File: config.mk
export PLATFORM = asap7
export DESIGN_NAME = uart_mmio_flat
export DESIGN_NICKNAME = d
export VERILOG_FILES = /design/src/rtl/uart_mmio_if.sv /design/src/rtl/uart_mmio.sv /design/src/flat_wrapper.sv
export SDC_FILE = /design/constraint.sdc
export NUM_CORES = 1
export LEC_CHECK = 0
export BUFFER_PORTS_ARGS = -buffer_cell BUFx2_ASAP7_75t_R
export CAP_MARGIN = 20
export CORE_MARGIN = 0.5
export CORE_UTILIZATION = 45
export CORNER = BC
export CTS_CLUSTER_DIAMETER = 25
export DETAILED_ROUTE_END_ITERATION = 10
export PLACE_DENSITY = 0.69
export SETUP_SLACK_MARGIN = 30.0
export SYNTH_ARGS = -nofsm -noshare
export SYNTH_HDL_FRONTEND = slang
export SYNTH_SLANG_ARGS = --single-unit
File: constraint.sdc
# times in ps, capacitances in fF
create_clock -name clk -period 674 [get_ports clk]
set_input_delay 134.8 -clock clk [delete_from_list [all_inputs] [get_ports clk]]
set_output_delay 134.8 -clock clk [all_outputs]
set_load 1 [all_outputs]
File: src/rtl/uart_mmio_if.sv
// Bus-side port bundle of the memory-mapped UART slave.
// The bridge drives address, byte enables, read strobe and write data.
// The UART slave returns combinational read data.
interface uart_mmio_if;
  logic [31:0] Addr;
  logic [3:0]  ByteEn;
  logic        RdEn;
  logic [31:0] Din;
  logic [31:0] Dout;

  modport master (
    output Addr,
    output ByteEn,
    output RdEn,
    output Din,
    input  Dout
  );

  modport slave (
    input  Addr,
    input  ByteEn,
    input  RdEn,
    input  Din,
    output Dout
  );
endinterface

File: src/rtl/uart_mmio.sv
// Memory-mapped 8N1 UART with the following registers:
//   DATA   (0x0): write to send a byte, read to get the received byte.
//   STATUS (0x4): busy, valid and sticky error flags.
//   CTRL   (0x8): interrupt enables.
//   DIV    (0xC): baud divisor, in clk cycles per bit.
// The TX and RX state machines each latch max(DIV, 2) at the start of a frame.
// A DIV write during a frame therefore only takes effect on the next frame.
module uart_mmio #(
  parameter int DEFAULT_DIV = 217,
  parameter int DIV_W       = 16
) (
  input  logic        clk,
  input  logic        sys_rstn,
  uart_mmio_if.slave  bus,
  input  logic        uart_rxd,
  output logic        uart_txd,
  output logic        IRQ
);

  typedef enum logic [1:0] {
    ST_IDLE,
    ST_START,
    ST_DATA,
    ST_STOP
  } uart_state_e;

  localparam logic [1:0]       REG_DATA   = 2'd0;
  localparam logic [1:0]       REG_STATUS = 2'd1;
  localparam logic [1:0]       REG_CTRL   = 2'd2;
  localparam logic [1:0]       REG_DIV    = 2'd3;
  localparam logic [DIV_W-1:0] DIV_RST    = DIV_W'(DEFAULT_DIV);
  localparam logic [DIV_W-1:0] DIV_MIN    = DIV_W'(2);
  localparam logic [DIV_W-1:0] DIV_ONE    = DIV_W'(1);

  // ---------------------------------------------------------------------
  // Bus decode
  // ---------------------------------------------------------------------
  logic [1:0]       w_reg;
  logic             w_wr;
  logic             w_wr_data;
  logic             w_wr_status;
  logic             w_wr_ctrl;
  logic             w_rd_clr;
  logic [DIV_W-1:0] w_eff_div;
  logic             w_unused_ok;

  assign w_reg       = bus.Addr[3:2];
  assign w_wr        = |bus.ByteEn;
  assign w_wr_data   = bus.ByteEn[0] && (w_reg == REG_DATA);
  assign w_wr_status = w_wr && (w_reg == REG_STATUS);
  assign w_wr_ctrl   = bus.ByteEn[0] && (w_reg == REG_CTRL);
  assign w_rd_clr    = bus.RdEn && (w_reg == REG_DATA);
  assign w_unused_ok = ^{bus.Addr[31:4], bus.Addr[1:0], bus.Din[31:16]};

  // CPU-visible state
  logic [DIV_W-1:0] r_div;
  logic             r_rx_ie;
  logic             r_tx_ie;
  logic [7:0]       r_rx_byte;
  logic             r_rx_valid;
  logic             r_rx_ovr;
  logic             r_rx_fe;
  logic             r_irq;

  // A divisor below 2 would leave no room for the mid-bit RX sample.
  assign w_eff_div = (r_div < DIV_MIN) ? DIV_MIN : r_div;

  // ---------------------------------------------------------------------
  // TX state machine
  // ---------------------------------------------------------------------
  uart_state_e      r_tx_state, w_tx_state_nxt;
  logic [DIV_W-1:0] r_tx_cnt,   w_tx_cnt_nxt;
  logic [DIV_W-1:0] r_tx_div,   w_tx_div_nxt;
  logic [2:0]       r_tx_bit,   w_tx_bit_nxt;
  logic [7:0]       r_tx_shift, w_tx_shift_nxt;
  logic             w_tx_busy;
  logic             w_tx_last;

  assign w_tx_busy = (r_tx_state != ST_IDLE);
  assign w_tx_last = (r_tx_cnt == r_tx_div - DIV_ONE);

  // TX state register
  always_ff @(posedge clk) begin
    // NOTE: sequential state is always assigned with <=.
    // Every flop then samples the pre-edge value, whatever the statement order.
    if (!sys_rstn) begin
      r_tx_state <= ST_IDLE;
      r_tx_cnt   <= '0;
      r_tx_div   <= DIV_RST;
      r_tx_bit   <= '0;
      r_tx_shift <= '0;
    end else begin
      r_tx_state <= w_tx_state_nxt;
      r_tx_cnt   <= w_tx_cnt_nxt;
      r_tx_div   <= w_tx_div_nxt;
      r_tx_bit   <= w_tx_bit_nxt;
      r_tx_shift <= w_tx_shift_nxt;
    end
  end

  // TX next-state: each state lasts r_tx_div cycles; data shifts out LSB first
  always_comb begin
    // NOTE: every output of this block gets a default first.
    // A path that misses an assignment would otherwise infer a latch.
    w_tx_state_nxt = r_tx_state;
    w_tx_cnt_nxt   = r_tx_cnt + DIV_ONE;
    w_tx_div_nxt   = r_tx_div;
    w_tx_bit_nxt   = r_tx_bit;
    w_tx_shift_nxt = r_tx_shift;
    unique case (r_tx_state)
      ST_IDLE: begin
        w_tx_cnt_nxt = '0;
        if (w_wr_data) begin
          w_tx_state_nxt = ST_START;
          w_tx_shift_nxt = bus.Din[7:0];
          w_tx_div_nxt   = w_eff_div;
        end
      end
      ST_START: begin
        if (w_tx_last) begin
          w_tx_state_nxt = ST_DATA;
          w_tx_cnt_nxt   = '0;
          w_tx_bit_nxt   = '0;
        end
      end
      ST_DATA: begin
        if (w_tx_last) begin
          w_tx_cnt_nxt   = '0;
          w_tx_shift_nxt = {1'b0, r_tx_shift[7:1]};
          w_tx_bit_nxt   = r_tx_bit + 3'd1;
          if (r_tx_bit == 3'd7) w_tx_state_nxt = ST_STOP;
        end
      end
      ST_STOP: begin
        if (w_tx_last) begin
          w_tx_state_nxt = ST_IDLE;
          w_tx_cnt_nxt   = '0;
        end
      end
      default: w_tx_state_nxt = ST_IDLE;
    endcase
  end

  // Line level is decoded from registered state only, so it idles high
  always_comb begin
    uart_txd = 1'b1;
    if (r_tx_state == ST_START)     uart_txd = 1'b0;
    else if (r_tx_state == ST_DATA) uart_txd = r_tx_shift[0];
  end

  // ---------------------------------------------------------------------
  // RX input synchronizer and falling-edge detect
  // ---------------------------------------------------------------------
  logic r_rxd_meta;
  logic r_rxd_sync;
  logic r_rxd_prev;
  logic w_rx_fall;

  // Two flops for metastability, plus one history flop for edge detection
  always_ff @(posedge clk) begin
    // NOTE: these flops reset to the idle line level (high).
    // Reset must not look like a start bit.
    if (!sys_rstn) begin
      r_rxd_meta <= 1'b1;
      r_rxd_sync <= 1'b1;
      r_rxd_prev <= 1'b1;
    end else begin
      r_rxd_meta <= uart_rxd;
      r_rxd_sync <= r_rxd_meta;
      r_rxd_prev <= r_rxd_sync;
    end
  end

  assign w_rx_fall = r_rxd_prev && !r_rxd_sync;

  // ---------------------------------------------------------------------
  // RX state machine
  // ---------------------------------------------------------------------
  uart_state_e      r_rx_state, w_rx_state_nxt;
  logic [DIV_W-1:0] r_rx_cnt,   w_rx_cnt_nxt;
  logic [DIV_W-1:0] r_rx_div,   w_rx_div_nxt;
  logic [2:0]       r_rx_bit,   w_rx_bit_nxt;
  logic [7:0]       r_rx_shift, w_rx_shift_nxt;
  logic             w_rx_done;
  logic             w_rx_fe_set;
  logic             w_rx_last;
  logic             w_rx_half;

  assign w_rx_last = (r_rx_cnt == r_rx_div - DIV_ONE);
  assign w_rx_half = (r_rx_cnt == (r_rx_div >> 1) - DIV_ONE);

  // RX state register
  always_ff @(posedge clk) begin
    if (!sys_rstn) begin
      r_rx_state <= ST_IDLE;
      r_rx_cnt   <= '0;
      r_rx_div   <= DIV_RST;
      r_rx_bit   <= '0;
      r_rx_shift <= '0;
    end else begin
      r_rx_state <= w_rx_state_nxt;
      r_rx_cnt   <= w_rx_cnt_nxt;
      r_rx_div   <= w_rx_div_nxt;
      r_rx_bit   <= w_rx_bit_nxt;
      r_rx_shift <= w_rx_shift_nxt;
    end
  end

  // RX next-state: half a bit to mid-start, then one full bit per sample
  always_comb begin
    w_rx_state_nxt = r_rx_state;
    w_rx_cnt_nxt   = r_rx_cnt + DIV_ONE;
    w_rx_div_nxt   = r_rx_div;
    w_rx_bit_nxt   = r_rx_bit;
    w_rx_shift_nxt = r_rx_shift;
    w_rx_done      = 1'b0;
    w_rx_fe_set    = 1'b0;
    unique case (r_rx_state)
      ST_IDLE: begin
        w_rx_cnt_nxt = '0;
        if (w_rx_fall) begin
          w_rx_state_nxt = ST_START;
          w_rx_div_nxt   = w_eff_div;
        end
      end
      ST_START: begin
        if (w_rx_half) begin
          w_rx_cnt_nxt   = '0;
          w_rx_bit_nxt   = '0;
          w_rx_state_nxt = r_rxd_sync ? ST_IDLE : ST_DATA;
        end
      end
      ST_DATA: begin
        if (w_rx_last) begin
          w_rx_cnt_nxt   = '0;
          w_rx_shift_nxt = {r_rxd_sync, r_rx_shift[7:1]};
          w_rx_bit_nxt   = r_rx_bit + 3'd1;
          if (r_rx_bit == 3'd7) w_rx_state_nxt = ST_STOP;
        end
      end
      ST_STOP: begin
        if (w_rx_last) begin
          w_rx_state_nxt = ST_IDLE;
          w_rx_cnt_nxt   = '0;
          w_rx_done      = r_rxd_sync;
          w_rx_fe_set    = !r_rxd_sync;
        end
      end
      default: w_rx_state_nxt = ST_IDLE;
    endcase
  end

  // ---------------------------------------------------------------------
  // Register file, RX status flags and interrupt
  // ---------------------------------------------------------------------
  // Sticky-flag clears come before sets, so a same-cycle error still latches
  always_ff @(posedge clk) begin
    if (!sys_rstn) begin
      r_div      <= DIV_RST;
      r_rx_ie    <= 1'b0;
      r_tx_ie    <= 1'b0;
      r_rx_byte  <= '0;
      r_rx_valid <= 1'b0;
      r_rx_ovr   <= 1'b0;
      r_rx_fe    <= 1'b0;
      r_irq      <= 1'b0;
    end else begin
      if (w_wr_status) begin
        r_rx_ovr <= 1'b0;
        r_rx_fe  <= 1'b0;
      end
      if (w_rx_done) begin
        // A read that clears rx_valid frees the holding register this cycle
        if (!r_rx_valid || w_rd_clr) begin
          r_rx_byte  <= r_rx_shift;
          r_rx_valid <= 1'b1;
        end else begin
          r_rx_ovr <= 1'b1;
        end
      end else if (w_rd_clr) begin
        r_rx_valid <= 1'b0;
      end
      if (w_rx_fe_set) r_rx_fe <= 1'b1;
      if (w_wr_ctrl) begin
        r_rx_ie <= bus.Din[0];
        r_tx_ie <= bus.Din[1];
      end
      if (w_reg == REG_DIV) begin
        if (bus.ByteEn[0]) r_div[7:0]       <= bus.Din[7:0];
        if (bus.ByteEn[1]) r_div[DIV_W-1:8] <= bus.Din[DIV_W-1:8];
      end
      r_irq <= (r_rx_ie && r_rx_valid) || (r_tx_ie && !w_tx_busy);
    end
  end

  assign IRQ = r_irq;

  // Read mux; unused bits read as zero
  always_comb begin
    bus.Dout = '0;
    unique case (w_reg)
      REG_DATA:   bus.Dout = {24'b0, r_rx_byte};
      REG_STATUS: bus.Dout = {28'b0, r_rx_fe, r_rx_ovr, r_rx_valid, w_tx_busy};
      REG_CTRL:   bus.Dout = {30'b0, r_tx_ie, r_rx_ie};
      REG_DIV:    bus.Dout = {{(32-DIV_W){1'b0}}, r_div};
      default:    bus.Dout = '0;
    endcase
  end

endmodule

File: src/flat_wrapper.sv
// flat-port wrapper written by rule: the top's interface ports become plain ports
module uart_mmio_flat 
#(
  parameter int DEFAULT_DIV = 217,
  parameter int DIV_W       = 16
)
  (clk, sys_rstn, uart_rxd, uart_txd, IRQ, bus_Addr, bus_ByteEn, bus_RdEn, bus_Din, bus_Dout);
  uart_mmio_if bus_i ();
  input  logic clk;
  input  logic sys_rstn;
  input  logic uart_rxd;
  output logic uart_txd;
  output logic IRQ;
  input wire logic [$bits(bus_i.Addr)-1:0] bus_Addr;
  input wire logic [$bits(bus_i.ByteEn)-1:0] bus_ByteEn;
  input wire logic [$bits(bus_i.RdEn)-1:0] bus_RdEn;
  input wire logic [$bits(bus_i.Din)-1:0] bus_Din;
  output wire logic [$bits(bus_i.Dout)-1:0] bus_Dout;
  assign bus_i.Addr = bus_Addr;
  assign bus_i.ByteEn = bus_ByteEn;
  assign bus_i.RdEn = bus_RdEn;
  assign bus_i.Din = bus_Din;
  assign bus_Dout = bus_i.Dout;
  uart_mmio #(.DEFAULT_DIV(DEFAULT_DIV), .DIV_W(DIV_W)) u_core (.clk(clk), .sys_rstn(sys_rstn), .bus(bus_i), .uart_rxd(uart_rxd), .uart_txd(uart_txd), .IRQ(IRQ));
endmodule
==> metrics.txt, run 1 <==
status finished clean; Final WS setup 282 ps; Gate power share 8.9%; Startpoint Class input port; Arr. time, crit path 258 ps; simple-gate share of the synthesized area 29.5%; yosys warns 1; Final Cycle Share 58.2%; Post-synth ARST share 0%; RR Startpoint u_core.r_rx_div[1]; Port Buf Inserts 43; final count of pins violating max slew 0; Post-layout nets 939; Tmin final 392 ps; top-area cell type share of the netlist area 32.5%; CTS tree built; Post-Syn Area 110 um^2; wire per inst 2.07 um; Core Box Area 240 um^2; DRC 0; Setup Buffers After CTS 0; Crit path max-delay family simple AND/OR/NAND/NOR gates; WP depth 4; clock group share of total power 50.6%; count leader, synth DFFHQNx1; Post-Route WL 2060 um; PostCTS Resize Cnt 0; routed length on M2 900 um; Switch Pwr 0.180 mW; relative slew slack 23.0%; area share of fa/ha/maj cells after synthesis 0.119%; crit path launch bus_Addr[3]; Top-Level Pins 106; RSZ-0062 raised after global routing no; Switching Share 24.7%; ys flop type DFFHQNx1; slowest CP cell AND2x2; Routed Antenna Nets 0; Mean Syn Cell Area 0.128 um^2; post-synthesis xor/xnor area fraction 11.4%; H-tree levels 4; Worst Hold Depth 1; GR Overflow Total 0; FMAX 2550 MHz; crit end category output pin; number of diodes 0; Critical Setup Path Class input port to output pin; vias per cell 7.42; deepest clock path buffer count 2; Post-Synthesis Cells 863; Placer Congestion 0.553; Synth area leaders DFFHQNx1, NAND2x1, OA211x2; Fill cells 1193; Int Power 0.549 mW; Seq/Total Area, Yosys 32.5%; Power Dens Cells 6170 mW/mm^2; Initial DRC Count 229; GRT Total Usage 9.07%; Root Buffer BUFx4; HP Class register to register; Min-Delay Startpoint u_core.r_rxd_meta; worst path bufs/invs 2; Layout Utilization 49.1%; Setup WS pre-CTS 261 ps; CTS Sinks 123; cell taking the most area after synthesis DFFHQNx1; die height 16.7 um; flops & latches, synth 123; Worst-Margin Slew 246 ps; Detail Placement HPWL 1450 um; first-pass GRT wire length 3310 um; endpoints failing hold 0; Die X 16.7 um; M3 wire length 972 um; Hold Buf Count CTS 0; Worst Skew 3.68 ps; M4 wire len 149 um; ratio of cells with drive above 1 in the final layout 33.5%; crit-path cells BUFx2 -> AND2x2 -> AO22x1 -> BUFx2; largest net degree at the start of global routing 87; Initial Utilization 45.9%; DR vias 7375; router iterations before antenna repair 4; CTS Buf Count 17; Post-synth top cells DFFHQNx1, NAND2x1, INVx1; Worst VDD drop 2.07 mV; Seq pwr share 40.5%; Compound-Gate Fraction of Synth Area 17.9%; most used cell, CP BUFx2; setup TNS 0 ps; Yosys cell types 40; # setup viols final 0; latest clock arrival within the worst-skew pair 62 ps; Critical Path RT 539 ps; die area 277 um^2; worst reg2reg path depth 7; row cnt 57; vias in the first global route 6808; Reg clk slew, reported paths 12 ps; max-cap violations 0; area growth from synthesis to layout 6.98%; maximum fanout along the worst path 23; main combinational cell family by area after synthesis simple AND/OR/NAND/NOR gates; slowest stage delay, CP 47 ps; Leakage 79.0 nW
==> power groups by stage <==
stage	combinational, mW	sequential [mW]	clock, mW
2_1_floorplan	0.0626	0.299	0
3_3_place_gp	0.0642	0.304	0
3_5_place_dp	0.0645	0.304	0
4_1_cts	0.0648	0.295	0.371
5_1_grt	0.0678	0.296	0.380
6_report	0.0648	0.295	0.369
==> per-layer routing <==
| metal | part of all wire [%] | vias to the layer above | global-route usage (%) |
|---|---|---|---|
| M1 | - | 2963 | - |
| M2 | 44 | 4056 | 23.1 |
| M3 | 47 | 312 | 17.1 |
| M4 | 7.3 | 44 | 2.09 |
| M5 | 1.6 | 0 | 2.10 |
| M6 | 0 | 0 | 0 |
| M7 | 0 | - | 0 |
==> path summary, 6_finish.rpt <==
| check | endpoint | slack [ps] |
|---|---|---|
| setup / recovery | bus_Dout[5] | 282 |
| hold / removal | u_core.r_rxd_sync | 31 |
| setup reg to reg | u_core.r_rx_byte[1] | 313 |
| hold reg to reg | u_core.r_rxd_sync | 31 |
==> flip-flops by register name, summed over array words and instances, names as in the netlist <==
| register | flops |
|---|---|
| u_core.r_tx_ie | 1 |
| u_core.r_div | 16 |
| u_core.r_rx_ie | 1 |
| u_core.r_rx_div | 16 |
| u_core.r_tx_div | 16 |
| u_core.r_rxd_meta | 1 |
| u_core.r_rx_valid | 1 |
| u_core.r_tx_cnt | 16 |
| u_core.r_rx_state | 2 |
| u_core.r_rx_bit | 3 |
| u_core.r_rx_byte | 8 |
| u_core.r_tx_bit | 3 |
| u_core.r_tx_shift | 8 |
| u_core.r_rxd_sync | 1 |
| u_core.r_rx_ovr | 1 |
| u_core.r_tx_state | 2 |
| u_core.IRQ | 1 |
| u_core.r_rx_cnt | 16 |
| u_core.r_rxd_prev | 1 |
| u_core.r_rx_fe | 1 |
| u_core.r_rx_shift | 8 |
==> area by class of cell <==
cell class / instances / area, um^2 / share of cell area, %
Clock buffer: 22 / 5.15 / 4.36
Clock inverter: 10 / 1.65 / 1.40
Sequential cell: 123 / 35.9 / 30.4
Multi-Input combinational cell: 595 / 65.1 / 55.1
Inverter: 71 / 3.11 / 2.63
Tie cell: 16 / 0.700 / 0.593
Timing Repair Buffer: 43 / 3.13 / 2.66
Tap cell: 114 / 3.32 / 2.82
==> metrics by stage <==
stage          cells  power, mW  hold WS (ps)  area (um^2)
6_report         994      0.728          30.6          118
5_1_grt          994      0.743          32.2          118
2_1_floorplan    878      0.361          30.4          111
3_5_place_dp     962      0.368          30.6          111
4_1_cts          994      0.731          30.9          118
3_3_place_gp     962      0.368          30.7          111
==> logic make-up after synthesis <==
group / Yosys count
buffers and inverters: 144
XOR/XNOR: 78
other: 1
adder cells (fa/ha/maj): 1
AND/OR/NAND/NOR: 339
flip-flops: 123
AO/OA/AOI/OAI: 177
==> layout by cell type, fill, tap and decap left out, types with 4 or more instances in the layout <==
master / n
AND2x2: 26
AND3x1: 55
AND4x1: 23
AND4x2: 4
AND5x1: 9
AO21x1: 44
AO221x1: 7
AOI21x1: 5
BUFx10: 16
BUFx2: 43
DFFHQNx1: 123
INVx1: 71
NAND2x1: 113
NAND3x1: 12
NOR2x1: 12
OA211x2: 65
OA21x2: 23
OAI21x1: 17
OAI22x1: 6
OR2x2: 17
OR3x1: 41
OR4x1: 8
OR5x1: 8
TIELOx1: 16
XNOR2x2: 36
XOR2x2: 38
Power figures use the tool's default switching activity.
==> run 2: changes to the inputs <==
- clock period: 674 -> 380 ps (I/O delays scaled with it)
==> metrics.txt, run 2 (synthesized netlist as in run 1, its figures left out) <==
max-cap violations 0 (unchanged); vias per cell 7.36 (was 7.42); Worst-Margin Slew 121 ps (was 246 ps); setup TNS 0 ps (unchanged); HP Class input port to register (was register to register); GRT Total Usage 9.02% (was 9.07%); row cnt 57 (unchanged); DRC 0 (unchanged); crit-path cells AND4x2 -> AND4x2 -> XNOR2x2 -> OR4x1 -> OR5x1 -> AO22x1 -> AND2x4 -> AND2x2 (was BUFx2 -> AND2x2 -> AO22x1 -> BUFx2); Routed Antenna Nets 0 (unchanged); CTS tree built (unchanged); number of diodes 0 (unchanged); Setup Buffers After CTS 0 (unchanged); wire per inst 2.05 um (was 2.07 um); ratio of cells with drive above 1 in the final layout 34.3% (was 33.5%); area growth from synthesis to layout 8.10% (was 6.98%); routed length on M2 899 um (was 900 um); Final Cycle Share 89.7%; Leakage 81.2 nW (was 79.0 nW); DR vias 7397 (was 7375); Reg clk slew, reported paths 11 ps (was 12 ps); status finished clean (unchanged); Hold Buf Count CTS 0 (unchanged); clock group share of total power 53.3% (was 50.6%); Critical Setup Path Class register to register (was input port to output pin); Worst Skew 5.83 ps (was 3.68 ps); H-tree levels 4 (unchanged); die area 277 um^2 (unchanged); commonest non-fill, non-tap cells in the layout DFFHQNx1, NAND2x1, INVx1 (unchanged); Top-Level Pins 106 (unchanged); CTS Buf Count 17 (unchanged); Post-Route WL 2060 um (about the same); Gate power share 8.7% (was 8.9%); Int Power 1.06 mW (was 0.549 mW); worst path bufs/invs 0 (was 2); router iterations before antenna repair 4 (unchanged); Port Buf Inserts 43 (unchanged); WHS 27.5 ps (was 30.6 ps); GR Overflow Total 0 (unchanged); first-pass GRT wire length 3280 um (was 3310 um); Switching Share 22.4% (was 24.7%); endpoints failing hold 0 (unchanged); Power Dens Cells 11500 mW/mm^2 (was 6170 mW/mm^2); Startpoint Class register (was input port); Post-layout nets 950 (was 939); Tmin final 341 ps; PostCTS Resize Cnt 0 (unchanged); die height 16.7 um (unchanged); Crit path max-delay family simple AND/OR/NAND/NOR gates (unchanged); Root Buffer BUFx4 (unchanged); latest clock arrival within the worst-skew pair 64 ps (was 62 ps); M3 wire length 969 um (was 972 um); most common cell after layout, fill and taps aside DFFHQNx1 (unchanged); Worst VDD drop 4.32 mV (was 2.07 mV); Initial DRC Count 215 (was 229); RSZ-0062 raised after global routing no (unchanged); Switch Pwr 0.307 mW (was 0.180 mW); slowest CP cell DFFHQNx1 (was AND2x2); relative slew slack 62.1% (was 23.0%); most used cell, CP AND4x2 (was BUFx2); # setup viols final 0 (unchanged); Arr. time, crit path 396 ps (was 258 ps); vias in the first global route 6688 (was 6808); crit end category register (was output pin); CTS Sinks 123 (unchanged); M4 wire len 152 um (was 149 um); slowest stage delay, CP 62 ps (was 47 ps); maximum fanout along the worst path 16 (was 23); largest net degree at the start of global routing 66 (was 87); fin area 119 um^2 (was 118 um^2); Initial Utilization 45.9% (unchanged); Placer Congestion 0.550 (was 0.553); Detail Placement HPWL 1470 um (was 1450 um); deepest clock path buffer count 2 (unchanged); Seq pwr share 38.0% (was 40.5%); FMAX 2930 MHz; Critical Path RT 435 ps (was 539 ps); post-place instance area 112 um^2 (was 111 um^2); Core Box Area 240 um^2 (unchanged); Die X 16.7 um (unchanged); final count of pins violating max slew 0 (unchanged)
-- run 2: through the flow --
stage,worst slack (ps),std cells,util (%),power (mW)
2_1_floorplan,76.4,878,-,0.641
3_3_place_gp,44.6,973,46.7,0.654
3_5_place_dp,46.8,973,46.7,0.654
4_1_cts,42.7,1005,49.6,1.37
5_1_grt,32.4,1005,49.6,1.40
6_report,39.2,1005,49.6,1.37
-- run 2: worst reg2reg max path, stage by stage, from the launching register on --
cell and delay [ps]:
DFFHQNx1 62, AND4x2 54, AND4x2 40, XNOR2x2 26
OR4x1 22, OR5x1 37, AO22x1 42, AND2x4 31
AND2x2 19
-- run 2: area by class of cell --
class | instances | area, um^2
fillers | 1157 | 121
multi-input cells | 595 | 65.1
flip-flops and latches | 123 | 35.9
clock buffers | 27 | 6.49
repair buffers | 54 | 4.16
well taps | 114 | 3.32
inverters | 71 | 3.11
tie cells | 16 | 0.700
clock inverters | 5 | 0.525
-- run 2: worst paths after layout --
kind | end | depth (start not counted) | slack [ps] | start
max | u_core.r_rx_cnt[15] | 8 | 39 | u_core.r_rx_div[3]
min | u_core.r_rxd_meta | 2 | 28 | uart_rxd
min reg2reg | u_core.r_rxd_sync | 1 | 29 | u_core.r_rxd_meta
max reg2reg | u_core.r_rx_cnt[15] | 8 | 39 | u_core.r_rx_div[3]
-- run 2: power by group through the flow --
stage,clock [mW],sequential (mW),combinational (mW)
after floorplan,0,0.530,0.111
after global placement,0,0.536,0.118
after detailed placement,0,0.536,0.118
after CTS,0.734,0.521,0.119
after global routing,0.750,0.522,0.124
final,0.731,0.521,0.119
-- run 2: per-layer routing --
layer | part of all wire (%) | vias to the layer above | GRT usage (%)
M7 | 0 | - | 0
M6 | 0.097 | 0 | 0
M5 | 1.6 | 2 | 1.99
M4 | 7.4 | 37 | 2.02
M3 | 47 | 323 | 17.1
M2 | 44 | 4050 | 22.9
M1 | - | 2985 | -
==> run 3: changes to the inputs <==
- PLACE_DENSITY: 0.69 -> 0.72
==> metrics.txt, run 3 (synthesized netlist as in run 1, its figures left out) <==
H-tree levels 4 (unchanged); M3 wire length 959 um (was 969 um); Critical Setup Path Class register to register (unchanged); Min-Delay Startpoint uart_rxd (unchanged); Tot Pwr 1.22 mW (was 1.37 mW); Worst Skew 4.16 ps (was 5.83 ps); FMAX 2940 MHz (was 2930 MHz); CTS tree built (unchanged); Initial Utilization 45.9% (unchanged); Top-Level Pins 106 (unchanged); clock group share of total power 47.8% (was 53.3%); slowest CP cell DFFHQNx1 (unchanged); area growth from synthesis to layout 7.22% (was 8.10%); RSZ-0062 raised after global routing no (unchanged); # setup viols final 0 (unchanged); most common cell after layout, fill and taps aside DFFHQNx1 (unchanged); ratio of cells with drive above 1 in the final layout 34.3% (unchanged); Worst-Margin Slew 133 ps (was 121 ps); Seq pwr share 42.5% (was 38.0%); router iterations before antenna repair 3 (was 4); Critical Path RT 435 ps (about the same); Tmin final 340 ps (was 341 ps); Post-Route WL 2010 um (was 2060 um); die height 16.7 um (unchanged); slowest stage delay, CP 63 ps (was 62 ps); most used cell, CP AND4x2 (unchanged); Port Buf Inserts 43 (unchanged); crit end category register (unchanged); DR vias 7453 (was 7397); commonest non-fill, non-tap cells in the layout DFFHQNx1, NAND2x1, INVx1 (unchanged); DRC 0 (unchanged); Switching Share 26.0% (was 22.4%); Post-Layout Cell Count 1005 (unchanged); status finished clean (unchanged); CTS Buf Count 17 (unchanged); number of diodes 0 (unchanged); Core Box Area 240 um^2 (unchanged); die area 277 um^2 (unchanged); vias in the first global route 6783 (was 6688); Post-layout nets 950 (unchanged); largest net degree at the start of global routing 74 (was 66); Worst VDD drop 4.66 mV (was 4.32 mV); Setup Buffers After CTS 0 (unchanged); row cnt 57 (unchanged); GR Overflow Total 0 (unchanged); vias per cell 7.42 (was 7.36); Detail Placement HPWL 1450 um (was 1470 um); Die X 16.7 um (unchanged); Placer Congestion 0.532 (was 0.550); post-place instance area 112 um^2 (about the same); GRT Total Usage 8.93% (was 9.02%); max-cap violations 0 (unchanged); first-pass GRT wire length 3270 um (was 3280 um); wire per inst 2.00 um (was 2.05 um); Fill cells 1190 (was 1157); RR Startpoint u_core.r_rx_div[3] (unchanged); crit path launch u_core.r_rx_div[3] (unchanged); Leakage 79.4 nW (was 81.2 nW); Layout Utilization 49.2% (was 49.6%); Power Dens Cells 10400 mW/mm^2 (was 11500 mW/mm^2); final count of pins violating max slew 0 (unchanged); maximum fanout along the worst path 16 (unchanged); Reg clk slew, reported paths 12 ps (was 11 ps); deepest clock path buffer count 2 (unchanged); PostCTS Resize Cnt 0 (unchanged); Switch Pwr 0.318 mW (was 0.307 mW); Int Power 0.907 mW (was 1.06 mW); latest clock arrival within the worst-skew pair 62 ps (was 64 ps); M4 wire len 167 um (was 152 um); Hold Buf Count CTS 0 (unchanged); Initial DRC Count 130 (was 215); relative slew slack 58.4% (was 62.1%); Gate power share 9.7% (was 8.7%); routed length on M2 856 um (was 899 um); HP Class input port to register (unchanged); crit-path cells AND4x2 -> AND4x2 -> XNOR2x2 -> OR4x1 -> OR5x1 -> AO22x1 -> AND2x4 -> AND2x2 (unchanged); setup TNS 0 ps (unchanged); fin area 118 um^2 (was 119 um^2); endpoints failing hold 0 (unchanged); Arr. time, crit path 395 ps (was 396 ps); Routed Antenna Nets 0 (unchanged); Final Cycle Share 89.5% (was 89.7%); placed cell count 973 (unchanged); Root Buffer BUFx4 (unchanged); CTS Sinks 123 (unchanged); Startpoint Class register (unchanged)
run 3: final timing paths:
check                                      endpoint  slack (ps)  cells after the start
worst max-delay path            u_core.r_rx_cnt[15]          40                      8
worst min-delay path              u_core.r_rxd_meta          29                      2
worst max register to register  u_core.r_rx_cnt[15]          40                      8
worst min register to register    u_core.r_rxd_sync          29                      1
run 3: final cells by class:
class                      instances  area (um^2)  share of cell area [%]
multi-input combinational        595         65.1                    55.0
sequential                       123         35.9                    30.3
clock buffer                      19         4.24                    3.59
timing repair buffer              54         4.10                    3.46
tap                              114         3.32                    2.81
inverter                          71         3.11                    2.63
clock inverter                    13         1.85                    1.57
tie                               16        0.700                   0.592
run 3: per-layer routing:
metal / vias up / GRT usage [%] / part of all wire [%]
M1: 2985 / - / -
M2: 4089 / 22.2 / 43
M3: 343 / 17.1 / 48
M4: 36 / 2.23 / 8.3
M5: 0 / 2.03 / 1.5
M6: 0 / 0 / 0
M7: - / 0 / 0
run 3: stage by stage:
stage          hold WS (ps)  setup WS (ps)
6_report               28.5           40.0
3_5_place_dp           30.8           46.2
4_1_cts                26.7           42.9
5_1_grt                25.5           35.2
3_3_place_gp           30.6           45.6
2_1_floorplan          30.4           76.4
run 3: power by group through the flow:
stage / combinational [mW] / clock [mW] / sequential [mW]
after global placement: 0.118 / 0 / 0.535
after detailed placement: 0.118 / 0 / 0.535
after global routing: 0.124 / 0.606 / 0.521
final: 0.119 / 0.585 / 0.520
after CTS: 0.119 / 0.589 / 0.520
after floorplan: 0.111 / 0 / 0.530
run 3: worst max-delay path, delay by kind of cell (launching register included):
kind,cells,cell delay (ps)
AO/OA/AOI/OAI,1,41
AND/OR/NAND/NOR,6,194
flip-flops,1,63
XOR/XNOR,1,26
